<file path="src/rtl/cam_pkg.sv">
// Shared definitions for the CAM lookup controller and the CAM instances it drives.
// Holds the default geometry and the controller state encoding.
package cam_pkg;

  localparam int CAM_DEPTH = 16;
  localparam int CAM_INDEX = 4;
  localparam int CAM_WIDTH = 8;

  typedef enum logic [1:0] {
    ST_IDLE   = 2'd0,
    ST_LOOKUP = 2'd1,
    ST_RESP   = 2'd2
  } cam_state_e;

endpackage

</file>
<file path="src/rtl/cam_prio_enc.sv">
// Lowest-set-bit priority encoder: returns the index of the lowest set bit
// and whether any bit is set at all.
module cam_prio_enc #(
  parameter int DEPTH = 16,
  parameter int INDEX = 4
) (
  input  logic [DEPTH-1:0] vec,
  output logic [INDEX-1:0] index,
  output logic             any
);

  // Scan from the top down so the lowest set bit is the last to win
  always_comb begin
    index = '0;
    for (int i = DEPTH - 1; i >= 0; i--) begin
      index = vec[i] ? INDEX'(i) : index;
    end
  end

  assign any = |vec;

endmodule

</file>
<file path="src/rtl/cam_lookup_ctrl.sv">
// Search-side CAM controller: one lookup per request, masked priority match,
// optional insert-on-miss into the lowest free entry or a round-robin victim.
module cam_lookup_ctrl
  import cam_pkg::*;
(
  input  logic                 clk,
  input  logic                 reset,
  input  logic                 req_valid_i,
  output logic                 req_ready_o,
  input  logic [CAM_WIDTH-1:0] req_tag_i,
  input  logic                 req_insert_i,
  output logic                 rsp_valid_o,
  input  logic                 rsp_ready_i,
  output logic                 rsp_hit_o,
  output logic                 rsp_multi_o,
  output logic [CAM_INDEX-1:0] rsp_index_o,
  output logic                 rsp_inserted_o,
  input  logic                 flush_i,
  output logic [CAM_WIDTH-1:0] cam_tag_o,
  input  logic [CAM_DEPTH-1:0] cam_match_i,
  output logic                 cam_we_o,
  output logic [CAM_INDEX-1:0] cam_addr_o,
  output logic [CAM_WIDTH-1:0] cam_tagwr_o
);

  cam_state_e           state_r;
  cam_state_e           state_s;
  logic [CAM_WIDTH-1:0] tag_r;
  logic                 ins_r;
  logic [CAM_DEPTH-1:0] valid_r;
  logic [CAM_INDEX-1:0] rr_r;
  logic                 hit_r;
  logic                 multi_r;
  logic [CAM_INDEX-1:0] idx_r;
  logic                 inserted_r;

  logic [CAM_DEPTH-1:0] hv_s;
  logic [CAM_INDEX-1:0] hit_idx_s;
  logic                 hit_s;
  logic [CAM_INDEX-1:0] free_idx_s;
  logic                 free_any_s;
  logic [CAM_INDEX-1:0] victim_s;
  logic                 multi_s;
  logic                 ins_now_s;

  // Stale CAM contents never hit: every match is qualified by valid_r
  assign hv_s      = cam_match_i & valid_r;
  assign multi_s   = |(hv_s & (hv_s - CAM_DEPTH'(1)));
  assign victim_s  = free_any_s ? free_idx_s : rr_r;
  assign ins_now_s = (state_r == ST_LOOKUP) && !hit_s && ins_r && !flush_i;

  cam_prio_enc #(.DEPTH(CAM_DEPTH), .INDEX(CAM_INDEX)) u_hit_enc (
    .vec   (hv_s),
    .index (hit_idx_s),
    .any   (hit_s)
  );

  cam_prio_enc #(.DEPTH(CAM_DEPTH), .INDEX(CAM_INDEX)) u_free_enc (
    .vec   (~valid_r),
    .index (free_idx_s),
    .any   (free_any_s)
  );

  // State register
  always_ff @(posedge clk or negedge reset) begin
    if (!reset) begin
      state_r <= ST_IDLE;
    end else begin
      state_r <= state_s;
    end
  end

  // Next-state logic
  always_comb begin
    state_s = state_r;
    case (state_r)
      ST_IDLE:   state_s = req_valid_i ? ST_LOOKUP : ST_IDLE;
      ST_LOOKUP: state_s = ST_RESP;
      ST_RESP:   state_s = rsp_ready_i ? ST_IDLE : ST_RESP;
      default:   state_s = ST_IDLE;
    endcase
  end

  // Output decode; the CAM write port is live only in the insert cycle
  always_comb begin
    req_ready_o = reset && (state_r == ST_IDLE);
    rsp_valid_o = (state_r == ST_RESP);
    cam_we_o    = ins_now_s;
    cam_addr_o  = ins_now_s ? victim_s : '0;
    cam_tagwr_o = ins_now_s ? tag_r : '0;
  end

  // Request capture, response registers, valid mask and round-robin pointer
  always_ff @(posedge clk or negedge reset) begin
    if (!reset) begin
      tag_r      <= '0;
      ins_r      <= 1'b0;
      valid_r    <= '0;
      rr_r       <= '0;
      hit_r      <= 1'b0;
      multi_r    <= 1'b0;
      idx_r      <= '0;
      inserted_r <= 1'b0;
    end else begin
      if ((state_r == ST_IDLE) && req_valid_i) begin
        tag_r <= req_tag_i;
        ins_r <= req_insert_i;
      end
      if (state_r == ST_LOOKUP) begin
        hit_r      <= hit_s && !flush_i;
        multi_r    <= multi_s && !flush_i;
        inserted_r <= ins_now_s;
        if (flush_i) begin
          idx_r <= '0;
        end else if (hit_s) begin
          idx_r <= hit_idx_s;
        end else if (ins_now_s) begin
          idx_r <= victim_s;
        end else begin
          idx_r <= '0;
        end
      end
      if (flush_i) begin
        valid_r <= '0;
      end else if (ins_now_s) begin
        valid_r[victim_s] <= 1'b1;
      end
      // Pointer advances only when a valid entry is evicted
      if (ins_now_s && !free_any_s) begin
        rr_r <= rr_r + CAM_INDEX'(1);
      end
    end
  end

  assign cam_tag_o      = tag_r;
  assign rsp_hit_o      = hit_r;
  assign rsp_multi_o    = multi_r;
  assign rsp_index_o    = idx_r;
  assign rsp_inserted_o = inserted_r;

endmodule
</file>
<file path="config.mk">
export PLATFORM = ihp-sg13g2
export DESIGN_NAME = cam_lookup_ctrl
export DESIGN_NICKNAME = d
export VERILOG_FILES = /design/src/rtl/cam_pkg.sv /design/src/rtl/cam_prio_enc.sv /design/src/rtl/cam_lookup_ctrl.sv
export SDC_FILE = /design/constraint.sdc
export NUM_CORES = 1
export LEC_CHECK = 0
export ABC_AREA = 1
export ABC_CLOCK_PERIOD_IN_PS = 1600
export BUFFER_PORTS_ARGS = -buffer_cell sg13g2_buf_2
export CAP_MARGIN = 20
export CORE_MARGIN = 20
export CORE_UTILIZATION = 30
export CTS_BUF_LIST = sg13g2_buf_16
export DETAILED_ROUTE_END_ITERATION = 16
export PLACE_DENSITY = 0.51
export SETUP_SLACK_MARGIN = 0.2
export SYNTH_ARGS = -nofsm -noshare
export SYNTH_HDL_FRONTEND = slang
export SYNTH_SLANG_ARGS = --single-unit
</file>
<file path="constraint.sdc">
create_clock -name clk -period 1.6 [get_ports clk]
set_clock_uncertainty 0.15 [all_clocks]
set_input_delay 0.32 -clock clk [delete_from_list [all_inputs] [get_ports clk]]
set_output_delay 0.32 -clock clk [all_outputs]
set_load 0.01 [all_outputs]
</file>
==> Word-level counts from Yosys, hierarchy flattened <==
Index checks and enable logic that the tools add are counted.
{ "totals": {"regBits": 38, "out_inout_bits": 30} }
{ "op_classes": {"reduce_logical": 17, "bitwise_logic": 4, "n_eq_ne": 2, "n_lt_le_gt_ge": 2, "addsub": 2, "mux": 44} }
{ "op_table": {"columns": ["operator", "count"], "rows": [
  ["2-to-1 mux 4 bit", 36],
  ["OR reduction 16 bit", 3],
  ["bitwise AND 16 bit", 2],
  ["2-to-1 mux 16 bit", 2],
  ["inverter 16 bit", 1],
  ["bitwise OR 16 bit", 1],
  ["subtractor 16 x 1 -> 16 bit, second input constant", 1],
  ["logical AND 1 bit", 9],
  ["2-to-1 mux 8 bit", 1],
  ["one-hot mux 2 bit (3 select lines)", 1],
  ["< comparator 4 x 5 -> 1 bit, second input constant", 1],
  ["adder 4 x 1 -> 4 bit, second input constant", 1],
  ["demux 1 bit (select 4 bit)", 1],
  ["greater-or-equal comparator 4 x 1 -> 1 bit, second input constant", 1],
  ["logical NOT 1 bit", 3],
  ["== test 2 x 1 -> 1 bit, second input constant", 1],
  ["== test 2 bit, second input constant", 1],
  ["logical NOT 2 bit", 1],
  ["2-to-1 mux 1 bit", 2],
  ["2-to-1 mux 2 bit", 1],
  ["nonzero test 2 bit", 1]
]} }

==> Depth between registers and ports, before layout <==
Gate-level depths: netlist (run 1).
{ "depth": {"word_depth": 25, "ltp_mapped": 21} }

==> Modules after synthesis <==
A second synthesis (run 1) with hierarchy kept.
{ "hier_totals": {"cells_unflattened": 352, "hier_area_um2": 4483.3} }
{ "by_module_without_submodules": {"columns": ["mod", "area_each_um2", "cells_per_inst", "n_inst", "seq_area_each_um2"], "rows": [
  ["cam_lookup_ctrl", 3626.9, 254, 1, 1861.6],
  ["cam_prio_enc", 428.2, 49, 2, 0.0]
]} }

==> Least setup slack after synthesis (run 1) <==
OpenSTA, ideal clock, no wires.
{ "synth_path": {"kind": "input to output", "start": "input cam_match_i[1]", "end": "output cam_addr_o[1]", "path_buffers": 1, "slack_ns": -0.103, "arrival_ns": 1.233, "stages": 10, "path_cell_list": "nand2_2 nand2_2 nor2_2 nand2_2 nor2_2 inv_2 nor2_2 nand3_1 buf_1 nor2_1"} }
{ "synth_via": {"elab_chain_cells": 7} }
{ "synth_rtl": {"columns": ["item", "line", "rtl"], "rows": [
  ["start, declared", "cam_lookup_ctrl.sv:20", "input logic [CAM_DEPTH-1:0] cam_match_i,"],
  ["bitwise AND 16 bit", "cam_lookup_ctrl.sv:47", "assign hv_s = cam_match_i & valid_r;"],
  ["OR reduction 16 bit", "cam_prio_enc.sv:20", "assign any = |vec;"],
  ["logical NOT 1 bit", "cam_lookup_ctrl.sv:50", "assign ins_now_s = (state_r == ST_LOOKUP) && !hit_s && ins_r && !flush_i;"],
  ["logical AND 1 bit (3 in a row)", "cam_lookup_ctrl.sv:50", null],
  ["2-to-1 mux 4 bit", "cam_lookup_ctrl.sv:89", "cam_addr_o = ins_now_s ? victim_s : '0;"],
  ["end, declared", "cam_lookup_ctrl.sv:22", "output logic [CAM_INDEX-1:0] cam_addr_o,"]
]} }
Every way passes these cells.

==> Worst setup path in the final report (run 1) <==
{ "layout_path": {"start": "register valid_r[15]", "end": "register valid_r[15]"} }
{ "layout_via": {"elab_chain_cells": 25, "elab_cells_between_ends": 34, "classes_between": "2 x order compare; 21 x mux; 3 x bitwise; 8 x reduce/logical"} }
{ "layout_rtl": {"columns": ["item", "line", "rtl"], "rows": [
  ["start, declared", "cam_lookup_ctrl.sv:30", "logic [CAM_DEPTH-1:0] valid_r;"],
  ["start signal, assigned", "cam_lookup_ctrl.sv:98", "valid_r <= '0;"],
  ["start signal, assigned", "cam_lookup_ctrl.sv:124", "valid_r <= '0;"],
  ["start signal, assigned by index", "cam_lookup_ctrl.sv:126", "valid_r[victim_s] <= 1'b1;"],
  ["inverter 16 bit", "cam_lookup_ctrl.sv:59", ".vec (~valid_r),"],
  ["2-to-1 mux 4 bit (16 in a row)", "cam_prio_enc.sv:16", "index = vec[i] ? INDEX'(i) : index;"],
  ["2-to-1 mux 4 bit", "cam_lookup_ctrl.sv:49", "assign victim_s = free_any_s ? free_idx_s : rr_r;"],
  ["< comparator 4 x 5 -> 1 bit (implied by the code) / greater-or-equal comparator 4 x 1 -> 1 bit (equally long branches)", "cam_lookup_ctrl.sv:126", null],
  ["logical AND 1 bit (implied by the code)", "cam_lookup_ctrl.sv:126", null],
  ["2-to-1 mux 1 bit (implied by the code)", "cam_lookup_ctrl.sv:126", null],
  ["demux 1 bit (select 4 bit)", "cam_lookup_ctrl.sv:126", null],
  ["bitwise OR 16 bit (no line)", null, null],
  ["2-to-1 mux 16 bit", "cam_lookup_ctrl.sv:125", "end else if (ins_now_s) begin"],
  ["2-to-1 mux 16 bit", "cam_lookup_ctrl.sv:123", "if (flush_i) begin"]
]} }
Several ways; a longest one is shown, not always the timed one. The select of a mux whose other input is x is not followed.
A chain may end at the register's enable or synchronous reset.

==> summary.md, run 1 <==
| Metric | Value |
|---|---|
| Complex-gate fraction of the synthesized area | `9.086%` |
| Area of the mapped netlist | `3954 um^2` |
| Synth cell types | `26` |
| Filler Cells Inserted | `776` |
| Clock buffer depth | `2` |
| Routed wire length | `10250 um` |
| Die Wd | `154.8 um` |
| Worst-Skew Late Latency | `approximately 0.16 ns` |
| Fin crit share | `112.3%` |
| Final hold vios | `0` |
| Post-synthesis register bit count | `38` |
| R2R cell count | `21` |
| XOR/XNOR Fraction of Synth Area | `1.101%` |
| Max-slew violation count | `0` |
| Crit end category | `flip-flop` |
| Core area | `12520 um^2` |
| R2R Setup Slk | `-0.20 ns` |
| Crit. Startpoint | `valid_r[15]` |
| Syn_nets | `311` |
| Area of the multi-input gates | `2056 um^2` |
| Antenna violations before repair | `0` |
| Final Power | `roughly 3400 uW` |
| Final net count | `~510` |
| Clock root cell | `buf_16` |
| Total track usage | `5.889%` |
| Setup TNS | `-1.556 ns` |
| VDD IR max | `between 4 and 5 mV` |
| Die area | `23960 um^2` |
| Yosys warns | `1` |
| Starting Density | `31.57%` |
| Crit-path max FO | `3` |
| Final setup viols | `19` |
| IO Pins | `60` |
| Grt total ovfl | `0` |
| Tapcell Cnt | `0` |
| PnR worst setup slack | `-0.1969 ns` |
| Slew headroom | `90.67%` |
| Minimum clock period | `1.797 ns` |
| Setup crit end | `valid_r[15]` |
| Post-Syn Area per Cell | `14.07 um^2` |
| Global-route wire length before repair | `approximately 16000 um` |
| Largest net degree at the start of global routing | `9` |
| Cells after Synth | `281` |
| Reg2Reg Launch Point | `valid_r[15]` |
| # rows | `29` |
| Reg2Reg Capture Point | `valid_r[15]` |
| RePlAce Congestion | `0.4807` |
| Share of layout cells above drive strength 1 | `36.10%` |
| P per Cell Area | `536.2 nW/um^2` |
| Die Ht | `154.8 um` |
| Largest family of logic cells by synthesized area | `simple AND/OR/NAND/NOR gates` |
| Synth-to-Final Area Change | `58.88%` |
| Worst slew pin tran | `0.2338 ns` |
| Diodes inserted | `0` |
| Vias in the first global route | `roughly 2500` |
| Critical path class | `flip-flop to flip-flop` |
| Violated checks | `setup timing` |
| CTS tree | `done` |
| RSZ-0062 raised after global routing | `yes` |
| Leak Pwr | `0.4262 uW` |
| Via density | `5.073` |
| Fmax | `556.5 MHz` |
| H-tree levels | `3` |
| Max cap viols | `0` |
| DP Worst Slack | `-0.1993 ns` |
| Number of buffers added on ports | `59` |
| DRT Pass-1 Iters | `4` |
| Iter 0 DRT Violations | `~150` |
| Num CTS Buffers | `9` |
| Antenna-violating nets left | `0` |
| Commonest cells after routing, fill and taps aside | `111 x buf_1, 72 x buf_2, 38 x nand2_2, 36 x nand2_1, 34 x inv_1` |
| Post-DP HPWL | `7969 um` |
| Detailed-route via count | `approximately 2400` |
| Remaining DRCs | `0` |
| Mux cell area share after synthesis | `between 4 and 5%` |
| CP startpoint kind | `flip-flop` |
| Seq/Total Area, Yosys | `47.09%` |
| HP Class | `flip-flop to flip-flop` |
| Worst hold slack | `0.1333 ns` |
| Status | `finished with violations` |
| Hold-fix buffers, CTS | `0` |
| Simple-Gate Fraction of Synth Area | `between 30% and 40%` |
| Max-fanout violation count | `0` |
| Most common cell after layout, fill and taps aside | `buf_1` |
| CP arrival | `1.68 ns` |
| Worst-path clk slew | `around 0.02 ns` |
| Main synth FF type | `dfrbpq_1` |
| Clock sink count | `38` |
| FF/Latch Area | `1878 um^2` |
| Wirelength per Cell | `21.27 um` |
| Worst EP required | `about 1.5 ns` |
==> worst min path at each step <==
stage,startpoint,to,slack (ns),cells after the start
6_report,rr_r[3],rr_r[3],0.13,1
5_1_grt,rr_r[3],rr_r[3],0.16,1
4_1_cts,rsp_index_o[2],rsp_index_o[2],0.14,2
3_5_place_dp,rsp_hit_o,rsp_hit_o,0.13,2
3_3_place_gp,rr_r[3],rr_r[3],0.12,1
2_1_floorplan,rr_r[3],rr_r[3],0.11,1
==> worst max-delay path: stages (launching register included) <==
cell and delay (ns):
dfrbpq_2 0.18, inv_2 0.03, buf_1 0.06, buf_1 0.07
buf_1 0.07, buf_1 0.07, buf_1 0.06, buf_1 0.07
buf_1 0.08, buf_1 0.07, buf_1 0.06, buf_1 0.06
buf_1 0.07, buf_1 0.07, buf_1 0.06, buf_1 0.06
buf_1 0.06, buf_1 0.06, buf_1 0.07, buf_1 0.07
buf_1 0.07, a21oi_1 0.05
==> Yosys cell counts (2+ instances only) <==
cell type / n / share of area, %
inv_2: 4 / 0.73
inv_1: 35 / 4.8
nand2b_1: 4 / 0.92
nor2_1: 17 / 3.1
a21o_1: 2 / 0.64
dfrbpq_1: 38 / 47
o21ai_1: 15 / 3.4
nand2_2: 9 / 2.5
nor4_1: 3 / 0.83
nor2b_1: 10 / 2.3
nand4_1: 9 / 2.5
or2_1: 3 / 0.69
nor3_1: 4 / 0.92
nor2_2: 7 / 1.9
nand3_1: 16 / 3.7
xnor2_1: 2 / 0.73
a21oi_1: 19 / 4.4
nand2_1: 65 / 12
mux2_1: 9 / 4.1
buf_1: 4 / 0.73
==> where the power goes <==
group / switching [uW] / internal, uW
logic: 271 / 383
registers: 70.0 / 1500
clock network: 327 / 819
total: 669 / 2700
==> final cells by class <==
class	instances	area share, %
clock buffer	9	6.499
clock inverter	2	0.1733
inverter	39	3.640
multi-input combinational	200	32.73
sequential	38	29.90
timing repair buffer	194	27.07
==> layer usage <==
metal | wire (um) | vias up | track usage [%]
Metal1 | - | 1346 | -
Metal2 | 6083 | 1065 | 15.70
Metal3 | 4057 | 34 | 8.712
Metal4 | 111 | 0 | 0
Metal5 | 0 | - | 0
==> kinds of logic after synthesis <==
| group | count (synthesis) |
|---|---|
| multiplexers | 9 |
| AO/OA/AOI/OAI | 38 |
| AND/OR/NAND/NOR | 150 |
| XOR/XNOR | 3 |
| buffers and inverters | 43 |
| flip-flops | 38 |
==> sequential cells by signal, indices dropped and copies added, names as in the netlist <==
name and flops:
cam_tag_o 8, ins_r 1, rr_r 4, rsp_hit_o 1, rsp_index_o 4, rsp_inserted_o 1
rsp_multi_o 1, state_r 2, valid_r 16
==> per-stage QoR <==
| step | utilization [%] | cells | area [um^2] |
|---|---|---|---|
| 6_report | 50.16 | 482 | 6281 |
| 2_1_floorplan | - | 281 | 3986 |
| 3_5_place_dp | 41.05 | 421 | 5140 |
| 5_1_grt | 50.16 | 482 | 6281 |
| 3_3_place_gp | 41.05 | 421 | 5140 |
| 4_1_cts | 47.17 | 458 | 5908 |
==> what timing repair did <==
item                                    4_1_cts  5_1_grt
pin swaps                                    17       16
endpoints found under the setup margin       37       38
setup buffers                                26       24
gates resized for setup                      35       48
No activity file was read; power rests on OpenSTA's default activity.
==> run 2: changes to the inputs <==
- CTS_BUF_LIST: sg13g2_buf_16 -> sg13g2_buf_2 sg13g2_buf_4 sg13g2_buf_8
==> run 2 against run 1 <==
Against the previous run:
- the run still ends with setup timing unresolved
- sequential share of layout area grew 1.5 points
- fmax shrank 7.4%
- total power shrank 22%
- worst hold slack lost 0.0022 ns
- final area shrank 4.7%
- critical path depth grew 1
- cell count is the same
- clock power shrank 62%
- global-route usage is essentially flat
- die area is the same
- non-clock buffer count is the same
- combinational power shrank 3%
==> summary.md, run 2 (synthesized netlist as in run 1, its figures left out) <==
| Metric | Value |
|---|---|
| Diodes inserted | `0` |
| Final setup viols | `22` |
| Crit-path max FO | `3` |
| Post-Place Cell Area | `5140 um^2` |
| Tapcell Cnt | `0` |
| Clock buffer depth | `2` |
| CP arrival | `between 1.5 and 2 ns` |
| Fin crit share | `121.3%` |
| Vias in the first global route | `2536` |
| Flop pwr share | `59.3%` |
| Post-DP HPWL | `7969 um` |
| R2R cell count | `22` |
| RSZ-0062 raised after global routing | `yes` |
| Die Wd | `154.8 um` |
| Max cap viols | `0` |
| PnR worst setup slack | `-0.3402 ns` |
| Iter 0 DRT Violations | `120` |
| Most frequent CP cell | `buf_1` |
| Design area | `5986 um^2` |
| RePlAce Congestion | `0.4807` |
| Violated checks | `setup timing` |
| Crit end category | `flip-flop` |
| Worst EP required | `about 1.6 ns` |
| Wirelength per Cell | `roughly 21 um` |
| Slowest CP cell | `dfrbpq_2` |
| Num CTS Buffers | `9` |
| Antenna-violating nets left | `0` |
| DRT Pass-1 Iters | `4` |
| Most common cell after layout, fill and taps aside | `buf_1` |
| VDD IR max | `5.250 mV` |
| Share of layout cells above drive strength 1 | `approximately a third` |
| Status | `finished with violations` |
| Final hold vios | `0` |
| Global-route wire length before repair | `15960 um` |
| Internal power | `2069 uW` |
| Area of the multi-input gates | `2041 um^2` |
| Routed wire length | `approximately 10000 um` |
| Critical path class | `flip-flop to flip-flop` |
| Minimum clock period | `1.940 ns` |
| # rows | `29` |
| Clock root cell | `buf_4` |
| Worst slew pin tran | `about 0.23 ns` |
| IO Pins | `60` |
| Via density | `between 5 and 6` |
| CTS tree | `done` |
| Worst-path clk slew | `0.04 ns` |
| Remaining DRCs | `0` |
| Max-fanout violation count | `0` |
| Fmax | `around 520 MHz` |
| Number of stages on the worst hold path | `2` |
| Slew headroom | `91.01%` |
| Antenna violations before repair | `0` |
| Most flop-heavy register | `valid_r` |
| Clock share of power | `approximately 17%` |
| Clock sink count | `38` |
| Die area | `23960 um^2` |
| Core area | `12520 um^2` |
| Grt total ovfl | `0` |
| FF/Latch Area | `1878 um^2` |
| Max reg flops | `16` |
| Largest net degree at the start of global routing | `9` |
| H-tree levels | `3` |
| Detailed-route via count | `2476` |
| Leak Pwr | `between 0.4 and 0.5 uW` |
| Fin util | `47.80%` |
| CP Cell Sequence | `inv_2, buf_1, buf_1, buf_1, buf_1, buf_1, buf_1, buf_1, buf_1, buf_1, buf_1, buf_1, buf_1, buf_1, buf_1, buf_1, buf_1, buf_1, buf_1, buf_1, buf_1, a21oi_1` |
| P_sw | `557.4 uW` |
| Final net count | `512` |
| Max-slew violation count | `0` |
| Sw frac | `21.22%` |
| Commonest cells after routing, fill and taps aside | `113 x buf_1, 70 x buf_2, 39 x nand2_1, 35 x nand2_2, 34 x inv_1` |
| Total track usage | `5.922%` |
| Filler Cells Inserted | `815` |
| HP Class | `input port to flip-flop` |
| CP max stage delay | `roughly 0.19 ns` |
| Logic gate share of total power | `24.2%` |
| P per Cell Area | `438.9 nW/um^2` |
| Synth-to-Final Area Change | `51.40%` |
| CP startpoint kind | `flip-flop` |
| Starting Density | `a little under a third` |
| Number of buffers added on ports | `59` |
| Die Ht | `154.8 um` |
| Worst-Skew Late Latency | `0.23 ns` |
==> run 2: area by class of cell <==
| class | count | area share (%) |
|---|---|---|
| clock buffers | 9 | 2.182 |
| repair buffers | 194 | 28.34 |
| flip-flops and latches | 38 | 31.37 |
| inverters | 39 | 3.819 |
| multi-input cells | 200 | 34.10 |
| clock inverters | 2 | 0.1819 |
==> run 2: metal layers <==
metal / global-route usage (%) / vias to the layer above / routed length (um)
Metal2: 15.98 / 1082 / 6058
Metal5: 0 / - / 0
Metal1: - / 1347 / -
Metal4: 0 / 0 / 191
Metal3: 8.609 / 47 / 4063
==> run 2: power by group through the flow <==
stage	Clock, uW	Combinational [uW]	Sequential, uW
3_3_place_gp	0	537	1570
3_5_place_dp	0	538	1570
4_1_cts	447	577	1560
6_report	434	636	1560
5_1_grt	485	692	1570
2_1_floorplan	0	262	1580
==> run 2: metrics by stage <==
step	setup TNS (ns)	cells	setup slack, ns	hold slack [ns]	power (uW)
final	-3.256	482	-0.3402	0.1311	2627
after global routing	-6.554	482	-0.4982	0.1050	2751
after CTS	-3.155	456	-0.2136	0.1184	2583
after detailed placement	-4.010	421	-0.1993	0.1319	2112
after global placement	-2.441	421	-0.1457	0.1236	2109
after floorplan	-0.7906	281	-0.05714	0.1110	1843
==> run 2: final timing paths <==
kind                           startpoint              to  slack, ns
setup / recovery              valid_r[15]     valid_r[15]      -0.34
max in group asynchronous           reset    cam_tag_o[6]       0.68
hold / removal               req_tag_i[2]    cam_tag_o[2]       0.13
min in group asynchronous           reset     valid_r[10]       0.21
setup reg to reg              valid_r[15]     valid_r[15]      -0.34
hold reg to reg            rsp_index_o[2]  rsp_index_o[2]       0.14
==> run 2: what timing repair did <==
item / in CTS / in global routing
setup endpoints to repair: 37 / 38
pin swaps: 19 / 14
setup buffers: 24 / 26
hold buffers: 0 / 0
gates resized for setup: 34 / 43
cloned: 0 / 0
==> run 2: critical path: cells and delay by family, from the launching register on <==
kind                   cells  cell delay, ns
buffers and inverters     21            1.41
flip-flops                 1            0.19
AO/OA/AOI/OAI              1            0.05
